### src/rtl/uart_pkg.sv
// Shared UART types and constants for the rx and tx control paths.
// Latency: n/a (declarations only).
// Backpressure: n/a.
package uart_pkg;

  typedef enum logic [2:0] {IDLE, START, DATA, STOP, DONE} rx_state_t;

  localparam int DATA_BITS = 8;

  // 50 MHz core clock at 9600 baud; the tx baud generator uses the same value.
  localparam int CLKS_PER_BIT_DEFAULT = 5208;

endpackage

### src/rtl/rx_sync_edge.sv
// Brings the asynchronous rx line into the clk domain and flags its falling edge.
// Latency: rx_sync lags the pin by 2 clk; rx_fall is combinational from the flops.
// Backpressure: none; the line is sampled every cycle.
module rx_sync_edge (
  input  logic clk,
  input  logic rst,
  input  logic rx_pin_in,
  output logic rx_sync,
  output logic rx_fall
);

  logic meta_q;
  logic sync_q;
  logic dly_q;

  // Flops reset to the idle-high line level so leaving reset never looks like an edge.
  always_ff @(posedge clk) begin
    if (rst) begin
      meta_q <= 1'b1;
      sync_q <= 1'b1;
      dly_q  <= 1'b1;
    end else begin
      meta_q <= rx_pin_in;
      sync_q <= meta_q;
      dly_q  <= sync_q;
    end
  end

  assign rx_sync = sync_q;
  assign rx_fall = dly_q & ~sync_q;

endmodule

### src/rtl/rx_control_module.sv
// UART 8N1 receiver: mid-bit sampling, one-cycle done pulse, framing-error pulse.
// Latency: rx_done_sig rises 1 clk after the stop-bit sample (~9.5 bit times + 3 clk from the start edge).
// Backpressure: none; rx_done_sig is a single-cycle pulse, rx_data is held until the next good frame.
module rx_control_module
  import uart_pkg::*;
#(
  parameter int CLKS_PER_BIT = CLKS_PER_BIT_DEFAULT,
  parameter int DATA_BITS    = uart_pkg::DATA_BITS
) (
  input  logic                 clk,
  input  logic                 rst,
  input  logic                 rx_pin_in,
  input  logic                 rx_en_sig,
  output logic [DATA_BITS-1:0] rx_data,
  output logic                 rx_done_sig,
  output logic                 rx_frame_err,
  output logic                 rx_busy
);

  localparam int BW = $clog2(CLKS_PER_BIT);
  localparam logic [BW-1:0] HALF_LAST = BW'(CLKS_PER_BIT / 2 - 1);
  localparam logic [BW-1:0] BIT_LAST  = BW'(CLKS_PER_BIT - 1);
  localparam logic [2:0]    LAST_BIT  = 3'(DATA_BITS - 1);

  logic rx_sync;
  logic rx_fall;

  rx_sync_edge u_sync_edge (
    .clk       (clk),
    .rst       (rst),
    .rx_pin_in (rx_pin_in),
    .rx_sync   (rx_sync),
    .rx_fall   (rx_fall)
  );

  rx_state_t            state_q, state_d;
  logic [BW-1:0]        baud_q, baud_d;
  logic [2:0]           bit_q, bit_d;
  logic [DATA_BITS-1:0] shift_q, shift_d;
  logic [DATA_BITS-1:0] data_d;
  logic                 done_d;
  logic                 err_d;

  always_ff @(posedge clk) begin
    if (rst) begin
      state_q      <= IDLE;
      baud_q       <= '0;
      bit_q        <= '0;
      shift_q      <= '0;
      rx_data      <= '0;
      rx_done_sig  <= 1'b0;
      rx_frame_err <= 1'b0;
    end else begin
      state_q      <= state_d;
      baud_q       <= baud_d;
      bit_q        <= bit_d;
      shift_q      <= shift_d;
      rx_data      <= data_d;
      rx_done_sig  <= done_d;
      rx_frame_err <= err_d;
    end
  end

  always_comb begin
    state_d = state_q;
    baud_d  = baud_q;
    bit_d   = bit_q;
    shift_d = shift_q;
    data_d  = rx_data;
    done_d  = 1'b0;
    err_d   = 1'b0;

    // Dropping enable aborts silently and wins over any sample due this cycle.
    if (state_q != IDLE && !rx_en_sig) begin
      state_d = IDLE;
    end else begin
      case (state_q)
        IDLE: begin
          if (rx_en_sig && rx_fall) begin
            state_d = START;
            baud_d  = '0;
            bit_d   = '0;
          end
        end
        START: begin
          if (baud_q == HALF_LAST) begin
            baud_d  = '0;
            state_d = rx_sync ? IDLE : DATA;
          end else begin
            baud_d = baud_q + 1'b1;
          end
        end
        DATA: begin
          if (baud_q == BIT_LAST) begin
            baud_d  = '0;
            shift_d = {rx_sync, shift_q[DATA_BITS-1:1]};
            bit_d   = bit_q + 3'd1;
            if (bit_q == LAST_BIT) state_d = STOP;
          end else begin
            baud_d = baud_q + 1'b1;
          end
        end
        STOP: begin
          if (baud_q == BIT_LAST) begin
            baud_d = '0;
            if (rx_sync) begin
              data_d  = shift_q;
              done_d  = 1'b1;
              state_d = DONE;
            end else begin
              err_d   = 1'b1;
              state_d = IDLE;
            end
          end else begin
            baud_d = baud_q + 1'b1;
          end
        end
        DONE:    state_d = IDLE;
        default: state_d = IDLE;
      endcase
    end
  end

  assign rx_busy = (state_q != IDLE);

endmodule

### config.mk
export PLATFORM = asap7
export DESIGN_NAME = rx_control_module
export DESIGN_NICKNAME = d
export VERILOG_FILES = /design/src/rtl/uart_pkg.sv /design/src/rtl/rx_sync_edge.sv /design/src/rtl/rx_control_module.sv
export SDC_FILE = /design/constraint.sdc
export NUM_CORES = 1
export LEC_CHECK = 0
export BUFFER_PORTS_ARGS = -buffer_cell BUFx2_ASAP7_75t_R
export CORE_AREA = 1.2 1.2 9.7 9.9
export CORNER = WC
export DETAILED_ROUTE_END_ITERATION = 8
export DIE_AREA = 0 0 10.9 11.1
export REMOVE_ABC_BUFFERS = 1
export SLEW_MARGIN = 10
export SYNTH_ARGS = -nofsm -noshare
export SYNTH_HDL_FRONTEND = slang
export SYNTH_SLANG_ARGS = --single-unit
### constraint.sdc
# times in ps, capacitances in fF
create_clock -name clk -period 620 [get_ports clk]
set_clock_uncertainty 5 [all_clocks]
set_input_delay 124 -clock clk [delete_from_list [all_inputs] [get_ports clk]]
set_output_delay 124 -clock clk [all_outputs]
set_load 2 [all_outputs]
==> metrics.log, run 1 <==
INFO  metric maxCapViolations = 0
INFO  metric clk_latency = between 80 and 90 ps
INFO  metric postRouteAntennaNets = 0
INFO  metric min_period_over_period = 91.6%
INFO  metric period_minus_slack = about 570 ps
INFO  metric fmax = approximately 1800 MHz
INFO  metric report.final.slew_viol_count = 0
INFO  metric dp_hpwl = 319 um
INFO  metric area_growth_syn_to_layout = 1.39%
INFO  metric synth-seq-cells = 40
INFO  metric tritoncts_num_sinks = 40
INFO  metric synthesis.area = about 30 sq um
INFO  metric cts_tree = done
INFO  metric yosys_warnings = 1
INFO  metric clock_buffer_count_from_cts = 5
INFO  metric post-cts-setup-buffer-count = 0
INFO  metric grt_max_degree = 19
INFO  metric first_pass_grt_wire_length = between 700 and 800 um
INFO  metric leakage = 401 nW
INFO  metric cp.required = between 600 and 700 ps
INFO  metric drt-total-wl = 453 um
INFO  metric timing.critical_path.from_type = flop
INFO  metric detailedRoute.firstIterationViolations = 68
INFO  metric post_route_cells_drive_above_1_share = approximately a third
INFO  metric crit_fanout = 16
INFO  metric num-nets-final = roughly 240
INFO  metric setup_viol_count_final = 0
INFO  metric row_count = 31
INFO  metric initial_utilization = a little over two fifths
INFO  metric post_synth_inst_count = about 240
INFO  metric wl_per_cell = 1.54 um
INFO  metric rsz_0062_raised_after_global_routing = no
INFO  metric synth_cell_types = 31
INFO  metric drt_drc_violations_left = 0
INFO  metric antenna_cells = 0
INFO  metric count_of_tritonroute_iterations_in_the_first_routing_pass = 4
INFO  metric place.port_buffers = 14
INFO  metric number_of_hold_slack_violations_in_the_final_timing_report = 0
INFO  metric slew_headroom = between 30% and 40%
INFO  metric routabilityCongestion = between 0.5 and 0.6
INFO  metric holdBufCountCts = 0
INFO  metric pre_cts_ws = 65.5 ps
INFO  metric chipWidth = ~11 um
INFO  metric power_dens_cells = between 3000 and 4000 nW/um^2
INFO  metric outcome = finished clean
INFO  metric io_pins = 15
INFO  metric fp.dieArea = 121 sq um
INFO  metric holdCritPathClass = in -> reg
INFO  metric htree_num_levels = 2
INFO  metric routed-via-count = ~1800
INFO  metric buffer_cell_driving_the_clock_tree_root = BUFx2_ASAP7_75t_R
INFO  metric vdd_drop_max = slightly above 0.8 mV
INFO  metric design.core.area = 70.5 sq um
INFO  metric clkSlewWorstSetupHoldPaths = 63 ps
INFO  metric die_height = about 11 um
INFO  metric first_global_vias = about 1800
INFO  metric grt_usage = 4.64%
INFO  metric cp_class = reg -> reg
INFO  metric postCtsResizedCells = 0
INFO  metric via_per_inst = 6.26
INFO  metric worst-slew-pin-transition = slightly below 200 ps
INFO  metric worstSetupEndpointType = flop
INFO  metric syn-mean-instance-area = around 0.13 sq um
INFO  metric critPathArrivalTime = approximately 620 ps
INFO  metric totalNegativeSetupSlack = 0 ps
INFO  metric worst_slack = roughly 52 ps
INFO  metric seq_area_frac_synth = a little under two fifths
INFO  metric global_route_total_overflow = 0
INFO  metric cts_max_path_buffers = 2
## critical path, cell delays in order, from the launching register on
cell,delay (ps)
DFFHQNx1_ASAP7_75t_R,116
OR5x1_ASAP7_75t_R,103
OR4x2_ASAP7_75t_R,89
OR5x1_ASAP7_75t_R,149
NAND2x1_ASAP7_75t_R,36
OA211x2_ASAP7_75t_R,45
## metal layers
layer	vias to the layer above	wire, um	GRT usage, %
M7	-	0	0
M6	0	0	0
M5	0	9	1.38
M4	10	20	1.47
M3	62	208	9.14
M2	987	215	10.5
M1	781	-	-
## through the flow
step	util (%)	hold slack (ps)	power (mW)	cell area, sq um	std cells
floorplan	-	62.4	0.0684	27.3	208
global placement	42.9	67.4	0.0701	30.3	286
detailed placement	42.9	63.7	0.0701	30.3	286
CTS	43.8	54.1	0.0991	30.9	294
global route	43.8	52.2	0.101	30.9	294
finish	43.8	56.9	0.0979	30.9	294
## worst paths after layout
check                                                   start                        endpoint  slack, ps  cells after the start
worst max register to register         baud_q[1]$_SDFFE_PP0P_         shift_q[2]$_SDFFE_PP0P_         52                      5
worst min-delay path                                      rst         state_q[2]$_SDFFE_PP0P_         57                      2
worst min register to register  u_sync_edge.meta_q$_SDFF_PP1_  u_sync_edge.rx_sync$_SDFF_PP1_         63                      1
worst max-delay path                   baud_q[1]$_SDFFE_PP0P_         shift_q[2]$_SDFFE_PP0P_         52                      5
## placed cells by master, fill, tap and decap left out, types with 2 or more instances in the layout
master / instances
OR5x2_ASAP7_75t_R: 4
XOR2x2_ASAP7_75t_R: 5
OR3x1_ASAP7_75t_R: 9
AND4x1_ASAP7_75t_R: 6
OR4x2_ASAP7_75t_R: 4
DFFHQNx1_ASAP7_75t_R: 40
OA21x2_ASAP7_75t_R: 5
NAND2x1_ASAP7_75t_R: 25
OR5x1_ASAP7_75t_R: 5
OR2x2_ASAP7_75t_R: 6
INVx5_ASAP7_75t_R: 2
NOR2x1_ASAP7_75t_R: 8
AND2x2_ASAP7_75t_R: 8
OA211x2_ASAP7_75t_R: 18
INVx1_ASAP7_75t_R: 30
AO21x1_ASAP7_75t_R: 3
AND3x1_ASAP7_75t_R: 14
OR4x1_ASAP7_75t_R: 4
OAI21x1_ASAP7_75t_R: 6
AOI21x1_ASAP7_75t_R: 2
BUFx2_ASAP7_75t_R: 21
## cell type report
class,count,area (sq um)
fill,375,39.6
clock buffer,5,0.365
tap,62,1.81
clock inverter,3,0.277
sequential,40,11.7
inverter,30,1.31
timing repair buffer,16,1.17
multi-input combinational,138,14.3
## sequential cells by signal (all words and copies together) (netlist names)
signal	count
baud_q	13
bit_q	3
rx_data	8
rx_done_sig	1
rx_frame_err	1
shift_q	8
state_q	3
u_sync_edge.dly_q	1
u_sync_edge.meta_q	1
u_sync_edge.rx_sync	1
## cells in the mapped netlist (all sizes together)
cell type  count  share of area, %
OA31           1              0.72
XOR2           5               2.6
OR5            9               3.6
AOI221         1              0.67
AO32           1              0.38
NAND3          1              0.53
AND2           8               2.3
OR2            6               1.7
AND4           6               2.0
OAI21          6               2.3
OA21           5               1.7
AOI21          2              0.77
AO21           3              0.86
OR3            9               2.6
OA211         18               6.9
DFFHQN        40                38
BUF           30                10
XNOR2          1              0.53
INV           30               4.3
AND3          14               4.0
NAND2         25               7.2
AND5           1              0.38
OR4            8               2.9
NOR2           8               2.3
## cell families after synthesis
logic type / after synthesis / synth area share, %
AO/OA/AOI/OAI: 37 / 14.3
XOR/XNOR: 6 / 3.16
buffers and inverters: 60 / 14.8
flip-flops: 40 / 38.3
AND/OR/NAND/NOR: 95 / 29.5
## power breakdown
group	switching, mW	leakage [nW]	total, mW	internal [mW]
Clock	0.0214	9.31	0.0303	0.00892
Combinational	0.00394	289	0.00671	0.00248
Sequential	0.000540	103	0.0609	0.0602
No activity file was read; power rests on OpenSTA's default activity.
==> run 2: changes to the inputs <==
Settings changed: PLACE_DENSITY_LB_ADDON set to 0.2.
==> run 2 against run 1 <==
Net effect: total power rose by 13%; sequential share of layout area fell by 0.42 points; non-clock buffer count did not move; first-iteration DRC count fell by 41%; combinational power barely moved; worst hold slack got worse by 4.3 ps; cell count did not move; wire length rose by 0.88%; maximum frequency fell by 0.23%.
==> metrics.log, run 2 (synthesized netlist as in run 1, its figures left out) <==
INFO  metric outcome = finished clean
INFO  metric postRouteAntennaNets = 0
INFO  metric cts_tree = done
INFO  metric buffer_cell_driving_the_clock_tree_root = BUFx2_ASAP7_75t_R
INFO  metric power_switching_share = approximately a quarter
INFO  metric design.core.area = between 70 and 80 sq um
INFO  metric chipWidth = between 10 and 15 um
INFO  metric htree_num_levels = 2
INFO  metric number_of_hold_slack_violations_in_the_final_timing_report = 0
INFO  metric power_dens_cells = 3530 nW/um^2
INFO  metric drt-total-wl = 457 um
INFO  metric fillerInstances = ~390
INFO  metric area_growth_syn_to_layout = 2.54%
INFO  metric cp_class = reg -> reg
INFO  metric row_count = 31
INFO  metric report.final.slew_viol_count = 0
INFO  metric wl_per_cell = ~1.6 um
INFO  metric power.combinational.fraction = just over 6%
INFO  metric holdBufCountCts = 0
INFO  metric count_of_tritonroute_iterations_in_the_first_routing_pass = 4
INFO  metric post_route_cells_drive_above_1_share = 32.8%
INFO  metric cts_max_path_buffers = 2
INFO  metric wirelength_m2 = ~210 um
INFO  metric cp.required = roughly 680 ps
INFO  metric leakage = ~400 nW
INFO  metric grt_max_degree = 22
INFO  metric slew_headroom = 38.3%
INFO  metric fmax = about 1800 MHz
INFO  metric clkSlewWorstSetupHoldPaths = between 60 and 70 ps
INFO  metric place.port_buffers = 14
INFO  metric dp_hpwl = roughly 330 um
INFO  metric global_route_total_overflow = 0
INFO  metric pwr-share-seq = between 50 and 60%
INFO  metric postCtsResizedCells = 0
INFO  metric io_pins = 15
INFO  metric initial_utilization = 43.2%
INFO  metric number_of_flip_flops_in_the_largest_register = 13
INFO  metric routed-via-count = around 1800
INFO  metric tritoncts_num_sinks = 40
INFO  metric totalNegativeSetupSlack = 0 ps
INFO  metric via_per_inst = approximately 6.3
INFO  metric routabilityCongestion = approximately 0.59
INFO  metric top_flop_regs = baud_q: 13 flops, rx_data: 8 flops, shift_q: 8 flops
INFO  metric clk_latency = between 80 and 90 ps
INFO  metric first_global_vias = ~1700
INFO  metric vdd_drop_max = around 1.2 mV
INFO  metric final_cell_mix = DFFHQNx1_ASAP7_75t_R (40), INVx1_ASAP7_75t_R (30), NAND2x1_ASAP7_75t_R (25)
INFO  metric num-nets-final = about 240
INFO  metric layout_commonest_cell = DFFHQNx1_ASAP7_75t_R
INFO  metric routed-wl-m4 = 25 um
INFO  metric multi_input_comb_area = between 10 and 15 sq um
INFO  metric power.internal = 0.0835 mW
INFO  metric crit_fanout = 16
INFO  metric post-cts-setup-buffer-count = 0
INFO  metric first_pass_grt_wire_length = 766 um
INFO  metric critPathArrivalTime = approximately 620 ps
INFO  metric detailedRoute.firstIterationViolations = 40
INFO  metric p_sw = approximately 0.026 mW
INFO  metric setup_viol_count_final = 0
INFO  metric period_minus_slack = about 570 ps
INFO  metric clock_buffer_count_from_cts = 5
INFO  metric area.sequential = roughly 12 sq um
INFO  metric power_frac_clock = around two fifths
INFO  metric fp.dieArea = 121 sq um
INFO  metric maxCapViolations = 0
INFO  metric design_power_total = 0.110 mW
INFO  metric holdCritPathClass = in -> reg
INFO  metric worstSetupEndpointType = flop
INFO  metric min_period_over_period = between 90% and 100%
INFO  metric worst-slew-pin-transition = just under 200 ps
INFO  metric timing.critical_path.from_type = flop
INFO  metric die_height = approximately 11 um
INFO  metric drt_drc_violations_left = 0
INFO  metric grt_usage = ~4.8%
INFO  metric m3_wirelength = approximately 200 um
INFO  metric antenna_cells = 0
INFO  metric rsz_0062_raised_after_global_routing = no
INFO  metric largest-register = baud_q
[run 2: area by class of cell]
class	count	area share [%]
Clock buffer	6	2.57
Clock inverter	2	0.607
Inverter	30	4.20
Tap cell	62	5.79
Timing Repair Buffer	16	3.73
Multi-Input combinational cell	138	45.8
Sequential cell	40	37.3
[run 2: final timing paths]
path                                                  endpoint                          start  slack [ps]  cells after the start
worst max-delay path                   shift_q[1]$_SDFFE_PP0P_         baud_q[1]$_SDFFE_PP0P_          51                      5
worst max register to register         shift_q[1]$_SDFFE_PP0P_         baud_q[1]$_SDFFE_PP0P_          51                      5
worst min-delay path                   state_q[2]$_SDFFE_PP0P_                            rst          53                      2
worst min register to register  u_sync_edge.rx_sync$_SDFF_PP1_  u_sync_edge.meta_q$_SDFF_PP1_          66                      1
[run 2: metal layers]
layer | global-route usage, % | part of all wire, % | vias up
M1 | - | - | 781
M2 | 11.1 | 47 | 975
M3 | 8.91 | 45 | 69
M4 | 1.54 | 5.5 | 15
M5 | 1.69 | 2.6 | 0
M6 | 0 | 0 | 0
M7 | 0 | 0 | -
[run 2: stage by stage]
stage | utilization, % | std cells | hold WS (ps) | cell area [sq um] | worst slack [ps]
floorplan | - | 208 | 62.4 | 27.3 | 88.3
global placement | 42.9 | 286 | 66.6 | 30.3 | 71.2
detailed placement | 42.9 | 286 | 65.8 | 30.3 | 62.8
CTS | 44.3 | 294 | 53.3 | 31.2 | 50.5
global route | 44.3 | 294 | 44.7 | 31.2 | 37.0
finish | 44.3 | 294 | 52.6 | 31.2 | 50.6
[run 2: worst max-delay path, cell delays in order (launching register included)]
cell	delay [ps]
DFFHQNx1_ASAP7_75t_R	116
OR5x1_ASAP7_75t_R	103
OR4x2_ASAP7_75t_R	90
OR5x1_ASAP7_75t_R	149
NAND2x1_ASAP7_75t_R	38
OA211x2_ASAP7_75t_R	45
[run 2: power by group through the flow]
stage	sequential (mW)	combinational, mW	clock (mW)
after floorplan	0.0635	0.00491	0
after global placement	0.0635	0.00668	0
after detailed placement	0.0635	0.00666	0
after CTS	0.0609	0.00671	0.0434
after global routing	0.0610	0.00702	0.0461
final	0.0609	0.00668	0.0426
==> run 3: changes to the inputs <==
--- a/config.mk
+++ b/config.mk
@@ -7,8 +7,8 @@
 export LEC_CHECK = 0
 export BUFFER_PORTS_ARGS = -buffer_cell BUFx2_ASAP7_75t_R
-export CORE_AREA = 1.2 1.2 9.7 9.9
+export CORE_AREA = 1 1 9.5 9.7
 export CORNER = WC
 export DETAILED_ROUTE_END_ITERATION = 8
-export DIE_AREA = 0 0 10.9 11.1
+export DIE_AREA = 0 0 10.5 10.7
 export PLACE_DENSITY_LB_ADDON = 0.2
 export REMOVE_ABC_BUFFERS = 1
--- a/constraint.sdc
+++ b/constraint.sdc
@@ -4,3 +4,3 @@
 set_input_delay 124 -clock clk [delete_from_list [all_inputs] [get_ports clk]]
 set_output_delay 124 -clock clk [all_outputs]
-set_load 2 [all_outputs]
+set_load 10 [all_outputs]
==> run 3 against run 2 <==
Net effect: sequential share of layout area down 0.10 points; via count increased by 2.9%; register-to-register slack better by 3 ps; total power is 3.1% higher; clock power increased by 7.3%; maximum frequency increased by 0.51%; combinational power increased by 5.7%; flip-flop and latch count stayed put.
==> metrics.log, run 3 (synthesized netlist as in run 1, its figures left out) <==
INFO  metric min_from = rst
INFO  metric fp.dieArea = 112 sq um
INFO  metric number_of_flip_flops_in_the_largest_register = 13
INFO  metric fillerInstances = 390
INFO  metric holdCritPathClass = in -> reg
INFO  metric worstSetupEndpointType = flop
INFO  metric post-cts-setup-buffer-count = 0
INFO  metric via_per_inst = around 6.4
INFO  metric dp_hpwl = between 300 and 400 um
INFO  metric power_switching_share = 22.4%
INFO  metric largest-register = baud_q
INFO  metric drt_drc_violations_left = 0
INFO  metric vdd_drop_max = between 1 and 1.5 mV
INFO  metric design.core.area = slightly above 70 sq um
INFO  metric clkSlewWorstSetupHoldPaths = 64 ps
INFO  metric p_sw = 0.0255 mW
INFO  metric postRouteAntennaNets = 0
INFO  metric totalNegativeSetupSlack = 0 ps
INFO  metric min_period_over_period = approximately nine tenths
INFO  metric rsz_0062_raised_after_global_routing = no
INFO  metric clk_latency = just over 80 ps
INFO  metric first_global_vias = ~1700
INFO  metric num-nets-final = 235
INFO  metric place.port_buffers = 14
INFO  metric clock_buffer_count_from_cts = 5
INFO  metric htree_num_levels = 2
INFO  metric grt_usage = about 5.2%
INFO  metric post_route_cells_drive_above_1_share = roughly 33%
INFO  metric slew_headroom = 39.3%
INFO  metric global_route.usage.m4 = under 10%
INFO  metric cp.required = around 680 ps
INFO  metric placedInstanceArea = approximately 30 sq um
INFO  metric worst_slack = 53.4 ps
INFO  metric worst-slew-pin-transition = 194 ps
INFO  metric critical_path.most_common_cell = OR5x1_ASAP7_75t_R
INFO  metric maxCapViolations = 0
INFO  metric area_growth_syn_to_layout = 2.82%
INFO  metric startpoint = baud_q[1]$_SDFFE_PP0P_
INFO  metric period_minus_slack = 567 ps
INFO  metric first_pass_grt_wire_length = 755 um
INFO  metric chipWidth = approximately 11 um
INFO  metric crit_fanout = 16
INFO  metric initial_utilization = 43.2%
INFO  metric setup_viol_count_final = 0
INFO  metric cp_class = reg -> reg
INFO  metric layout_commonest_cell = DFFHQNx1_ASAP7_75t_R
INFO  metric count_of_tritonroute_iterations_in_the_first_routing_pass = 3
INFO  metric pre_cts_ws = approximately 63 ps
INFO  metric power.internal = between 0.08 and 0.09 mW
INFO  metric power_frac_clock = approximately two fifths
INFO  metric leakage = ~410 nW
INFO  metric path_buf_inv = 0
INFO  metric drt-total-wl = 459 um
INFO  metric global_route.usage.m2 = a little under an eighth
INFO  metric grt_max_degree = 22
INFO  metric power_dens_cells = 3630 nW/um^2
INFO  metric detailedRoute.firstIterationViolations = 23
INFO  metric cpPeakStageDelay = about 150 ps
INFO  metric wl_per_cell = ~1.6 um
INFO  metric critPathTopFamily = simple AND/OR/NAND/NOR gates
INFO  metric tritoncts_num_sinks = 40
INFO  metric grt.m3_usage = between 9 and 10%
INFO  metric busiest_layer = M2
INFO  metric final_cell_mix = DFFHQNx1_ASAP7_75t_R (40), INVx1_ASAP7_75t_R (30), NAND2x1_ASAP7_75t_R (25)
INFO  metric number_of_hold_slack_violations_in_the_final_timing_report = 0
INFO  metric antenna_cells = 0
INFO  metric routabilityCongestion = just under 0.6
INFO  metric report.final.slew_viol_count = 0
INFO  metric pwr-share-seq = between 50% and 60%
INFO  metric die_height = roughly 11 um
INFO  metric fmax = about 1800 MHz
INFO  metric power.combinational.fraction = 6.2%
INFO  metric critPathArrivalTime = ~620 ps
INFO  metric top_flop_regs = baud_q: 13 flops, rx_data: 8 flops, shift_q: 8 flops
INFO  metric timing.critical_path.from_type = flop
INFO  metric outcome = finished clean
INFO  metric cts_tree = done
INFO  metric cts_max_path_buffers = 2
INFO  metric fin_area = 31.3 sq um
INFO  metric routed-via-count = 1893
INFO  metric worstPathCellList = OR5x1 > OR4x2 > OR5x1 > NAND2x1 > OA211x2
INFO  metric holdBufCountCts = 0
INFO  metric buffer_cell_driving_the_clock_tree_root = BUFx2_ASAP7_75t_R
INFO  metric global_route_total_overflow = 0
INFO  metric timing.critical_path.slowest_stage_cell = OR5x1_ASAP7_75t_R
INFO  metric postCtsResizedCells = 0
INFO  metric critical_r2r_launch = baud_q[1]$_SDFFE_PP0P_
INFO  metric row_count = 31
INFO  metric io_pins = 15
==> run 3: cell count changes in the layout (fill, tap and decap cells not counted) <==
cell,previous run,this run
BUFx10_ASAP7_75t_R,0,1
INVx6_ASAP7_75t_R,1,0
==> run 3: final timing paths <==
check	end	slack, ps	cells after the start
max reg2reg	shift_q[1]$_SDFFE_PP0P_	53	5
max	shift_q[1]$_SDFFE_PP0P_	53	5
min	rx_done_sig$_SDFF_PP0_	56	2
min reg2reg	u_sync_edge.rx_sync$_SDFF_PP1_	64	1
==> run 3: layer usage <==
layer / vias to the layer above / wire length, um / part of all wire [%]
M1: 781 / - / -
M2: 1020 / 205 / 45
M3: 77 / 210 / 46
M4: 15 / 29 / 6.3
M5: 0 / 13 / 2.8
M6: 0 / 0 / 0
M7: - / 0 / 0
==> run 3: area by class of cell <==
| cell class | count | area (sq um) | area share [%] |
|---|---|---|---|
| timing repair buffer | 16 | 1.17 | 3.72 |
| sequential | 40 | 11.7 | 37.2 |
| clock buffer | 7 | 1.01 | 3.21 |
| tap | 62 | 1.81 | 5.77 |
| clock inverter | 1 | 0.0729 | 0.233 |
| inverter | 30 | 1.31 | 4.19 |
| multi-input combinational | 138 | 14.3 | 45.6 |
==> run 3: metrics by stage <==
| stage | util (%) | power [mW] | hold slack [ps] | instances |
|---|---|---|---|---|
| CTS | 44.4 | 0.114 | 56.5 | 294 |
| floorplan | - | 0.0688 | 62.4 | 208 |
| global placement | 42.9 | 0.0705 | 64.1 | 286 |
| detailed placement | 42.9 | 0.0705 | 64.9 | 286 |
| finish | 44.4 | 0.114 | 56.1 | 294 |
| global route | 44.4 | 0.116 | 50.5 | 294 |
==> run 3: power by group through the flow <==
| stage | clock network, mW | registers, mW | logic, mW |
|---|---|---|---|
| after detailed placement | 0 | 0.0635 | 0.00707 |
| after global routing | 0.0480 | 0.0610 | 0.00743 |
| after global placement | 0 | 0.0635 | 0.00707 |
| after CTS | 0.0463 | 0.0609 | 0.00709 |
| final | 0.0457 | 0.0609 | 0.00706 |
| after floorplan | 0 | 0.0635 | 0.00529 |
